--- config.mk ---
export PLATFORM = asap7
export DESIGN_NAME = ebpc_enc_arbiter
export DESIGN_NICKNAME = d
export VERILOG_FILES = /design/src/rtl/ebpc_pkg.sv /design/src/rtl/ebpc_rr_pick.sv /design/src/rtl/ebpc_enc_arbiter.sv
export SDC_FILE = /design/constraint.sdc
export NUM_CORES = 1
export LEC_CHECK = 0
export ABC_AREA = 0
export BUFFER_PORTS_ARGS = -buffer_cell BUFx2_ASAP7_75t_R
export CAP_MARGIN = 40
export CORE_MARGIN = 1.2
export CORE_UTILIZATION = 58
export CORNER = BC
export CTS_CLUSTER_DIAMETER = 5
export DETAILED_ROUTE_END_ITERATION = 8
export GPL_TIMING_DRIVEN = 0
export MAX_ROUTING_LAYER = M5
export PLACE_DENSITY = 0.91
export SETUP_SLACK_MARGIN = 5.0
export SLEW_MARGIN = 10
export SYNTH_ARGS = -nofsm -noshare
export SYNTH_HDL_FRONTEND = slang
export SYNTH_HIERARCHICAL = 1
export SYNTH_MINIMUM_KEEP_SIZE = 0
export SYNTH_SLANG_ARGS = --single-unit
--- constraint.sdc ---
# times in ps, capacitances in fF
create_clock -name clk_i -period 370 [get_ports clk_i]
set_clock_uncertainty 15 [all_clocks]
set_input_delay 18.5 -clock clk_i [delete_from_list [all_inputs] [get_ports clk_i]]
set_output_delay 18.5 -clock clk_i [all_outputs]
set_load 2 [all_outputs]
--- src/rtl/ebpc_pkg.sv ---
// Shared types and helpers for the EBPC encoder datapath and its stream arbiters.
package ebpc_pkg;

  localparam int unsigned DATA_W  = 16;
  localparam int unsigned MAX_REQ = 32;
  localparam int unsigned PTR_W   = $clog2(MAX_REQ);

  typedef enum logic [1:0] {
    IDLE,
    STREAM,
    DRAIN
  } arb_state_t;

  // First set bit of vld[0..n-1] searching upward from ptr with wrap; ptr when none set.
  function automatic int unsigned rr_pick(input logic [MAX_REQ-1:0] vld,
                                          input int unsigned        ptr,
                                          input int unsigned        n);
    int unsigned cand;
    int unsigned res;
    logic        found;
    res   = ptr;
    found = 1'b0;
    for (int unsigned k = 0; k < MAX_REQ; k++) begin
      cand = ptr + k;
      if (cand >= n) cand = cand - n;
      if (k < n && !found && vld[cand[PTR_W-1:0]]) begin
        res   = cand;
        found = 1'b1;
      end
    end
    return res;
  endfunction

endpackage

--- src/rtl/ebpc_rr_pick.sv ---
// Combinational N-way rotating priority encoder.
module ebpc_rr_pick
  import ebpc_pkg::*;
#(
  parameter  int unsigned N     = 4,
  localparam int unsigned IDX_W = $clog2(N)
) (
  input  logic [N-1:0]     vld,
  input  logic [IDX_W-1:0] ptr,
  output logic [IDX_W-1:0] idx,
  output logic             any
);

  logic [MAX_REQ-1:0] vld_ext;

  assign vld_ext = MAX_REQ'(vld);
  assign idx     = IDX_W'(rr_pick(vld_ext, 32'(ptr), N));
  assign any     = |vld;

endmodule

--- src/rtl/ebpc_enc_arbiter.sv ---
// Stream-granular round-robin arbiter sharing one ebpc_encoder between N_REQ streams.
module ebpc_enc_arbiter
  import ebpc_pkg::*;
#(
  parameter  int unsigned N_REQ = 4,
  parameter  int unsigned CNT_W = 24,
  localparam int unsigned IDX_W = $clog2(N_REQ)
) (
  input  logic                          clk_i,
  input  logic                          rst_ni,
  input  logic [N_REQ-1:0][DATA_W-1:0]  req_data_i,
  input  logic [N_REQ-1:0]              req_last_i,
  input  logic [N_REQ-1:0]              req_vld_i,
  output logic [N_REQ-1:0]              req_rdy_o,
  output logic [DATA_W-1:0]             enc_data_o,
  output logic                          enc_last_o,
  output logic                          enc_vld_o,
  input  logic                          enc_rdy_i,
  input  logic                          enc_idle_i,
  output logic [IDX_W-1:0]              grant_o,
  output logic                          grant_vld_o,
  output logic                          done_o,
  output logic [IDX_W-1:0]              done_id_o,
  output logic [CNT_W-1:0]              done_beats_o
);

  arb_state_t       state_q;
  logic [IDX_W-1:0] rr_ptr_q;
  logic [IDX_W-1:0] grant_q;
  logic [IDX_W-1:0] done_id_q;
  logic [IDX_W-1:0] pick_idx;
  logic [IDX_W-1:0] rr_next;
  logic [CNT_W-1:0] beats_q;
  logic [CNT_W-1:0] done_beats_q;
  logic             drain_guard_q;
  logic             pick_any;
  logic             hs;

  ebpc_rr_pick #(.N(N_REQ)) u_rr_pick (
    .vld (req_vld_i),
    .ptr (rr_ptr_q),
    .idx (pick_idx),
    .any (pick_any)
  );

  always_comb begin
    req_rdy_o  = '0;
    enc_data_o = '0;
    enc_last_o = 1'b0;
    enc_vld_o  = 1'b0;
    if (state_q == STREAM) begin
      enc_data_o         = req_data_i[grant_q];
      enc_last_o         = req_last_i[grant_q];
      enc_vld_o          = req_vld_i[grant_q];
      req_rdy_o[grant_q] = enc_rdy_i;
    end
  end

  assign hs          = enc_vld_o && enc_rdy_i;
  assign grant_o     = grant_q;
  assign grant_vld_o = (state_q != IDLE);
  assign done_o      = (state_q == DRAIN) && !drain_guard_q && enc_idle_i;
  // Record fields are live during the pulse and held afterwards.
  assign done_id_o    = done_o ? grant_q : done_id_q;
  assign done_beats_o = done_o ? beats_q : done_beats_q;
  assign rr_next      = (grant_q == IDX_W'(N_REQ - 1)) ? '0 : grant_q + IDX_W'(1);

  always_ff @(posedge clk_i or negedge rst_ni) begin
    if (!rst_ni) begin
      state_q       <= IDLE;
      rr_ptr_q      <= '0;
      grant_q       <= '0;
      beats_q       <= '0;
      drain_guard_q <= 1'b0;
      done_id_q     <= '0;
      done_beats_q  <= '0;
    end else begin
      case (state_q)
        IDLE: begin
          if (enc_idle_i && pick_any) begin
            grant_q <= pick_idx;
            beats_q <= '0;
            state_q <= STREAM;
          end
        end
        STREAM: begin
          if (hs) begin
            if (beats_q != '1) beats_q <= beats_q + CNT_W'(1);
            if (enc_last_o) begin
              state_q       <= DRAIN;
              drain_guard_q <= 1'b1;
            end
          end
        end
        DRAIN: begin
          // Encoder may still report idle right after taking the last beat.
          if (drain_guard_q) begin
            drain_guard_q <= 1'b0;
          end else if (enc_idle_i) begin
            rr_ptr_q     <= rr_next;
            done_id_q    <= grant_q;
            done_beats_q <= beats_q;
            state_q      <= IDLE;
          end
        end
        default: state_q <= IDLE;
      endcase
    end
  end

endmodule
==> flow_summary.yaml, run 1 <==
detailed_routing:
  drt-initial-drc-count: 140
  firstDrtPassIters: 4
  routed_wl_um: 1410
  drc: 0
  vias: 4965
  routedWlPerCell_um: 1.97
  vias_per_cell: 6.93
  final_antenna_net_count: 0
cts:
  clkTransAtPathRegs_ps: 23
  htree_levels: 3
  clockBufferDepth: 2
  cts_tree: "built"
  ctsResizeCount: 0
  cts-root-buf: "BUFx2"
  clock_latency_ps: 47
  cts_buffers: 9
  cts_sinks: 57
cells_and_area:
  final_common_cell: "BUFx2"
  final_cell_mix: "BUFx2, DFFASRHQNx1, TIEHIx1"
  fillCellCount: 456
  nets: 717
  multi_input_area_um2: 30.7
  syn2layout_area_growth_pct: 29.4
  regArea_um2: 21.6
  num_antenna_cells: 0
  drive_gt1_share_pct: 49.5
worst_setup_path:
  cp_max_fo: 10
  rr_startpoint: "beats_q[0]$_DFFE_PN0P_"
  cp_data_arrival_time_ps: 274
  crit_path_start: "state_q[0]$_DFFE_PN0P_"
  critical_path_class: "reg -> out"
  worstSetupEndpointType: "output port"
  setup.worst_path.start_class: "register"
  crit_required_ps: 337
timing:
  hold_violations: 0
  finalSetupViolCount: 0
  finalMaxSlewViolations: 0
  rsz0062_at_grt: "false"
  slew_headroom_pct: 74.9
  worst_pin_slew_ps: 80.3
  fmax_ghz: 3.25
  post-route-min-period_ps: 308
  fin_setup_tns_ps: 0
  fin_crit_sh_pct: 83.2
  fin_hold_ws_ps: 1.57
synth:
  synth_top_area_share_pct: 38.3
  synthesis.area_um2: 56.4
  synth-seq-cells: 57
  synth-async-reset-ratio_pct: 100
  synth_warnings: 33
  synthFlopType: "DFFASRHQNx1"
  synth.area.top_cells: "DFFASRHQNx1, AND2x2, AO21x1"
  yosysUniqueCellTypes: 36
  syn_inst: 432
  yosysSeqAreaShare_pct: 38.3
  synth.largest_area_cell: "DFFASRHQNx1"
  avgSynthCellArea_um2: 0.130
floorplan:
  fp.dieH_um: 12.3
  dieArea_um2: 150
  design.core.area_um2: 92.4
  rows: 35
  die_x_um: 12.3
  ioPinCount: 128
  initial_utilization_pct: 61.0
pwr:
  peakVddDrop_mv: 5.49
  leakagePower_nw: 40.2
  p_sw_mw: 0.643
  report.power.total_mw: 1.53
  p_clk_share_pct: 10.9
  p_int_mw: 0.884
  seqPwrFrac_pct: 22.9
  powerDensity_mw_per_mm2: 20900
  pwr-share-comb_pct: 66.2
  swShare_pct: 42.1
worst_hold_path:
  min-delay-start: "enc_idle_i"
  hp-class: "in -> reg"
global_route:
  track_usage_pct: 14.8
  grt-ovfl-total: 0
  grt_pass1_vias: 4869
  grt_pass1_wl_um: 2240
  grt_max_degree: 58
flow_run:
  maxCapViolCount: 0
placed_design:
  routabilityCongestion: 0.704
  port_buffers: 127
  dpl.hpwl_um: 1090
status:
  outcome: "finished, final reports clean"
-- kinds of logic after synthesis --
logic type | synth area share [%]
and+or+nand+nor | 29.5
AOI/OAI and AO/OA | 24.6
DFF | 38.3
xor gates and xnor gates | 0.285
buffers and inverters | 7.14
other | 0.0776
-- synthesized netlist by cell type (8+ instances only) --
cell type,count
NAND2x1,36
AOI21x1,11
DFFASRHQNx1,57
AOI22x1,11
OA211x2,21
AO21x1,36
OR2x2,21
OR4x1,9
AND2x2,48
OR3x1,31
NOR2x1,12
INVx1,33
BUFx2,27
AND3x1,8
OA21x2,26
-- worst max-delay path: stages (launching register included) --
cell,delay (ps)
DFFASRHQNx1,63
INVx1,31
OR3x1,26
BUFx2,23
BUFx2,29
AND2x2,22
AOI21x1,10
BUFx2,18
-- area by class of cell --
class,instances,area share (%)
flip-flops and latches,57,29.6
clock buffers,11,1.46
well taps,70,2.80
repair buffers,142,14.5
tie cells,57,3.42
clock inverters,5,0.600
inverters,34,2.06
multi-input cells,308,42.1
plain buffers,32,3.46
-- power groups by stage --
stage	combinational (mW)	clock [mW]	sequential, mW
after detailed placement	1.00	0	0.356
after CTS	1.01	0.167	0.349
after global routing	1.05	0.174	0.353
final	1.01	0.167	0.349
after global placement	0.989	0	0.354
after floorplan	0.767	0	0.348
-- registers in the layout, indices dropped and copies added (netlist names) --
name,cells
state_q,2
grant_o,2
done_beats_q,24
done_id_q,2
rr_ptr_q,2
beats_q,24
drain_guard_q,1
-- worst paths after layout --
path / slack, ps / end / cells after the start
max in group asynchronous: 271 / done_id_q[1]$_DFFE_PN0P_ / 6
setup / recovery: 62 / done_beats_o[16] / 7
setup reg to reg: 96 / beats_q[20]$_DFFE_PN0P_ / 8
hold / removal: 2 / state_q[1]$_DFFE_PN0P_ / 5
min in group asynchronous: 9 / beats_q[22]$_DFFE_PN0P_ / 5
hold reg to reg: 31 / done_beats_q[2]$_DFFE_PN0P_ / 2
-- timing repair --
item,CTS,global route
hold buffers,8,6
hold endpoints to repair,53,24
setup buffers,0,0
-- stage by stage --
stage	cell area (um2)	cells	util, %	setup slack, ps
final	72.9	716	79.0	62.2
after global routing	72.9	716	79.0	52.1
after CTS	72.2	709	78.2	63.9
after detailed placement	70.1	685	75.9	108
after global placement	70.1	685	75.9	110
after floorplan	58.8	488	-	123
-- layer usage --
layer  track usage, %  wire length [um]
M2               24.0               435
M3               22.2               679
M7                  -                 0
M6                  -                 0
M5               5.51               119
M4               4.28               173
No activity file was read; power rests on OpenSTA's default activity.
==> run 2: changes to the inputs <==
- CORE_UTILIZATION: 58 -> 54
- PLACE_DENSITY: 0.91 -> 0.86
- clock period: 370 -> 300 ps (I/O delays scaled with it)
==> run 2 against run 1 <==
  * Sequential share of layout area fell by 0.13 points
  * Register-to-register slack got worse by 65 ps
  * Hold slack improved by 0.44 ps
  * Via count fell by 1.8%
  * Global-route usage fell by 1.4 points
  * Clock power rose by 34%
  * Non-clock buffer count rose by 1
  * Sequential power rose by 22%
  * First-iteration DRC count rose by 46%
  * Combinational power rose by 24%
  * Core utilization fell by 6.7 points
  * Critical path type unchanged
==> flow_summary.yaml, run 2 (same netlist as run 1, synthesis figures left out) <==
cts:
  cts_buffers: 9
  htree_levels: 3
  cts-root-buf: "BUFx2"
  cts_tree: "built"
  cts_sinks: 57
  clkTransAtPathRegs_ps: 20
  clock_latency_ps: 45
  clockBufferDepth: 2
floorplan:
  dieArea_um2: 159
  die_x_um: 12.6
  initial_utilization_pct: 55.6
  fp.dieH_um: 12.6
  design.core.area_um2: 101
  rows: 37
  ioPinCount: 128
placed_design:
  port_buffers: 127
  dp.cells: 689
  routabilityCongestion: 0.702
  placed_cell_area_um2: 70.2
  dpl.hpwl_um: 1070
cells_and_area:
  multi_input_area_um2: 30.7
  nets: 718
  syn2layout_area_growth_pct: 30.0
  drive_gt1_share_pct: 49.6
  reg_top3: "beats_q: 24 flops, done_beats_q: 24 flops"
  num_antenna_cells: 0
  final_common_cell: "BUFx2"
  regArea_um2: 21.6
  final_cells: 719
  fillCellCount: 549
  final_cell_mix: "BUFx2, DFFASRHQNx1, TIEHIx1"
  fin_area_um2: 73.3
flow_run:
  maxCapViolCount: 0
timing:
  finalSetupViolCount: 0
  slew_headroom_pct: 79.3
  fin_setup_tns_ps: 0
  finalMaxSlewViolations: 0
  worst_pin_slew_ps: 66.2
  hold_violations: 0
  post-route-min-period_ps: 278
  rsz0062_at_grt: "false"
  fmax_ghz: 3.60
  fin_crit_sh_pct: 92.5
worst_setup_path:
  crit_chain: "INVx1 > AND2x2 > BUFx2 > BUFx2 > OA211x2 > BUFx2"
  cp_max_fo: 10
  setup.worst_path.start_class: "register"
  cp_common_cell: "BUFx2"
  crit_required_ps: 270
  critical_path_class: "reg -> out"
  cp_num_buf_inv: 4
  cp_data_arrival_time_ps: 248
  worstSetupEndpointType: "output port"
  slowest_delay_ps: 46
  slowest_stage: "DFFASRHQNx1"
  critPathTopFamily: "buffers and inverters"
detailed_routing:
  routedWlPerCell_um: 1.89
  vias_per_cell: 6.78
  drc: 0
  firstDrtPassIters: 4
  vias: 4874
  final_antenna_net_count: 0
  drt-initial-drc-count: 205
  routed_wl_um: 1360
pwr:
  peakVddDrop_mv: 7.99
  leakagePower_nw: 40.5
  report.power.total_mw: 1.90
  powerDensity_mw_per_mm2: 25900
status:
  outcome: "finished, final reports clean"
global_route:
  grt_pass1_vias: 4695
  grt_max_degree: 58
  grt_pass1_wl_um: 2190
  track_usage_pct: 13.4
  grt-ovfl-total: 0
worst_hold_path:
  hp-class: "in -> reg"
[run 2: changes by cell type in the layout (fill, tap and decap cells not counted), sizes merged]
cell and delta:
INV -4, BUF +3
[run 2: path summary, 6_finish.rpt]
kind                       depth (start not counted)                           end  slack [ps]                    start
max                                                6                enc_data_o[11]          22   state_q[0]$_DFFE_PN0P_
max in group asynchronous                          6       beats_q[15]$_DFFE_PN0P_         228                   rst_ni
max reg2reg                                        8       beats_q[20]$_DFFE_PN0P_          31   beats_q[0]$_DFFE_PN0P_
min in group asynchronous                          6  done_beats_q[22]$_DFFE_PN0P_           8                   rst_ni
min                                                5        state_q[1]$_DFFE_PN0P_           2            req_last_i[1]
min reg2reg                                        1       beats_q[15]$_DFFE_PN0P_          31  beats_q[15]$_DFFE_PN0P_
[run 2: final cells by class]
type / count / share of cell area (%)
inverter: 34 / 2.07
multi-input combinational: 308 / 41.9
tap: 74 / 2.95
sequential: 57 / 29.5
tie: 57 / 3.40
clock buffer: 13 / 2.09
buffer: 32 / 3.44
clock inverter: 1 / 0.0995
timing repair buffer: 143 / 14.6
[run 2: where the power goes]
group          leakage (nW)  internal [mW]  total, mW  switching (mW)
clock network          1.28          0.123      0.224           0.100
registers              6.45          0.377      0.425          0.0478
logic                  32.8          0.629       1.25           0.623
total                  40.5           1.13       1.90           0.771
[run 2: layer usage]
layer	vias up	track usage, %	wire length, um
M3	375	20.2	649
M4	107	3.12	144
M2	2523	22.6	477
M6	0	-	0
M7	-	-	0
M1	1869	-	-
M5	0	4.65	92
[run 2: repair_timing]
| action | CTS | global route |
|---|---|---|
| hold buffers | 9 | 5 |
| setup buffers | 1 | 0 |
| resized for setup | 0 | 1 |
| hold endpoints to repair | 62 | 21 |
| setup endpoints to repair | 14 | 6 |
[run 2: stage by stage]
| stage | utilization [%] | hold WS, ps | setup WS (ps) |
|---|---|---|---|
| after floorplan | - | -16.9 | 53.0 |
| after global placement | 69.2 | 25.0 | 39.8 |
| after detailed placement | 69.2 | 25.6 | 38.5 |
| after CTS | 71.5 | 0.509 | 15.5 |
| after global routing | 72.2 | 0.993 | 12.6 |
| final | 72.2 | 2.02 | 22.5 |
[run 2: worst min-delay path: cells and delay by family]
family / cells / cell delay [ps]
simple gates: 1 / 17
buf+inv: 2 / 15
compound gates: 2 / 27
==> run 3: changes to the inputs <==
- PLACE_DENSITY: 0.86 -> 0.83
==> run 3 against run 2 <==
  * Fmax is 1.1% higher
  * Clock power is 2% lower
  * Global-route usage is 0.20 points higher
  * Core utilization hardly changed
  * Critical path depth is 1 higher
  * Critical endpoint is now enc_data_o[12]
  * Hold slack worse by 1.1 ps
  * Largest cell class unchanged
  * Cell area hardly changed
  * Wire length is 2.1% higher
==> flow_summary.yaml, run 3 (same netlist as run 1, synthesis figures left out) <==
worst_setup_path:
  r2r_slack_ps: 28
  worstSetupEndpointType: "output port"
  cp_data_arrival_time_ps: 245
  cp_max_fo: 10
  crit_required_ps: 270
  r2r-end: "beats_q[20]$_DFFE_PN0P_"
  setup.worst_path.start_class: "register"
  critical_path_class: "reg -> out"
  reg2reg_depth: 8
  crit_path_start: "grant_o[0]$_DFFE_PN0P_"
  rr_startpoint: "beats_q[0]$_DFFE_PN0P_"
worst_hold_path:
  min-delay-start: "enc_idle_i"
  hp-class: "in -> reg"
  hold_end: "state_q[1]$_DFFE_PN0P_"
  hold_path_depth: 5
pwr:
  powerDensity_mw_per_mm2: 25900
  report.power.total_mw: 1.90
  peakVddDrop_mv: 7.98
  leakagePower_nw: 40.5
timing:
  fmax_ghz: 3.64
  fin_crit_sh_pct: 91.5
  post-route-min-period_ps: 274
  rsz0062_at_grt: "false"
  slew_headroom_pct: 75.8
  fin_setup_tns_ps: 0
  worst_pin_slew_ps: 77.3
  finalSetupViolCount: 0
  finalMaxSlewViolations: 0
  hold_violations: 0
global_route:
  grt_pass1_wl_um: 2220
  grt-ovfl-total: 0
  grt_max_degree: 58
  track_usage_pct: 13.6
  grt_pass1_vias: 4693
cells_and_area:
  nets: 718
  drive_gt1_share_pct: 49.9
  reg_top3: "beats_q: 24 flops, done_beats_q: 24 flops"
  syn2layout_area_growth_pct: 30.1
  final_common_cell: "BUFx2"
  fillCellCount: 579
  final_cell_mix: "BUFx2, DFFASRHQNx1, TIEHIx1"
  num_antenna_cells: 0
cts:
  clockBufferDepth: 2
  cts_buffers: 9
  cts-root-buf: "BUFx2"
  clock_latency_ps: 45
  cts_tree: "built"
  htree_levels: 3
  clkTransAtPathRegs_ps: 22
  cts_sinks: 57
floorplan:
  initial_utilization_pct: 55.6
  dieArea_um2: 159
  rows: 37
  die_x_um: 12.6
  design.core.area_um2: 101
  fp.dieH_um: 12.6
  ioPinCount: 128
detailed_routing:
  vias: 4940
  firstDrtPassIters: 5
  drt-initial-drc-count: 206
  drc: 0
  routed_wl_um: 1390
  vias_per_cell: 6.85
  routedWlPerCell_um: 1.93
  final_antenna_net_count: 0
placed_design:
  dpl.hpwl_um: 1080
  port_buffers: 127
  routabilityCongestion: 0.696
flow_run:
  maxCapViolCount: 0
status:
  outcome: "finished, final reports clean"
-- run 3: cell types whose count changed in the layout (fill, tap and decap cells not counted) --
| cell | before | now |
|---|---|---|
| INVx2 | 2 | 3 |
| BUFx12 | 3 | 2 |
| INVx1 | 32 | 31 |
| BUFx3 | 4 | 5 |
| INVx4 | 0 | 2 |
-- run 3: power by group --
part | leakage (nW) | switching [mW] | internal, mW
sequential | 6.45 | 0.0491 | 0.377
clock | 1.22 | 0.110 | 0.109
combinational | 32.8 | 0.624 | 0.631
-- run 3: layout make-up --
type                    instances  area (um2)  share of cell area (%)
flip-flops and latches         57        21.6                    29.5
well taps                      74        2.16                    2.94
inverters                      34        1.53                    2.09
repair buffers                143        10.7                    14.6
clock buffers                  13        1.37                    1.87
multi-input cells             308        30.7                    41.8
clock inverters                 3       0.248                   0.338
tie cells                      57        2.49                    3.40
plain buffers                  32        2.52                    3.44
-- run 3: critical path, stage by stage (launching register included) --
cell	delay [ps]
DFFASRHQNx1	41
BUFx2	26
INVx2	19
BUFx2	27
BUFx2	27
AO21x1	19
OA211x2	22
BUFx2	16
-- run 3: routing by layer --
layer  wire, um  GRT usage (%)  up-vias  share of wire (%)
M1            -              -     1871                  -
M4          152           3.12      102                 11
M7            0              -        -                  0
M6            0              -        0                  0
M5           91           4.35        0                6.5
M3          677           21.1      434                 49
M2          468           22.5     2533                 34
-- run 3: through the flow --
step | area (um2) | util (%) | hold slack, ps | setup slack, ps | cells
floorplan | 58.8 | - | -16.9 | 53.0 | 488
global placement | 70.2 | 69.2 | 25.1 | 38.6 | 689
detailed placement | 70.2 | 69.2 | 26.0 | 36.2 | 689
CTS | 72.5 | 71.5 | 0.00535 | 12.9 | 714
global route | 73.3 | 72.3 | 0.272 | 16.3 | 721
finish | 73.3 | 72.3 | 0.879 | 25.5 | 721
-- run 3: what timing repair did --
item / CTS / global route
setup buffers: 0 / 2
hold buffers: 9 / 4
endpoints found under the setup margin: 16 / 21
gates resized for setup: 1 / 1
hold endpoints to repair: 61 / 24
-- run 3: worst max path at each step --
stage	end	slack (ps)	depth (start not counted)
detailed placement	beats_q[20]$_DFFE_PN0P_	36	8
global route	enc_data_o[15]	16	7
floorplan	beats_q[20]$_DFFE_PN0P_	53	8
CTS	enc_data_o[11]	13	6
finish	enc_data_o[12]	26	7
global placement	beats_q[20]$_DFFE_PN0P_	39	8
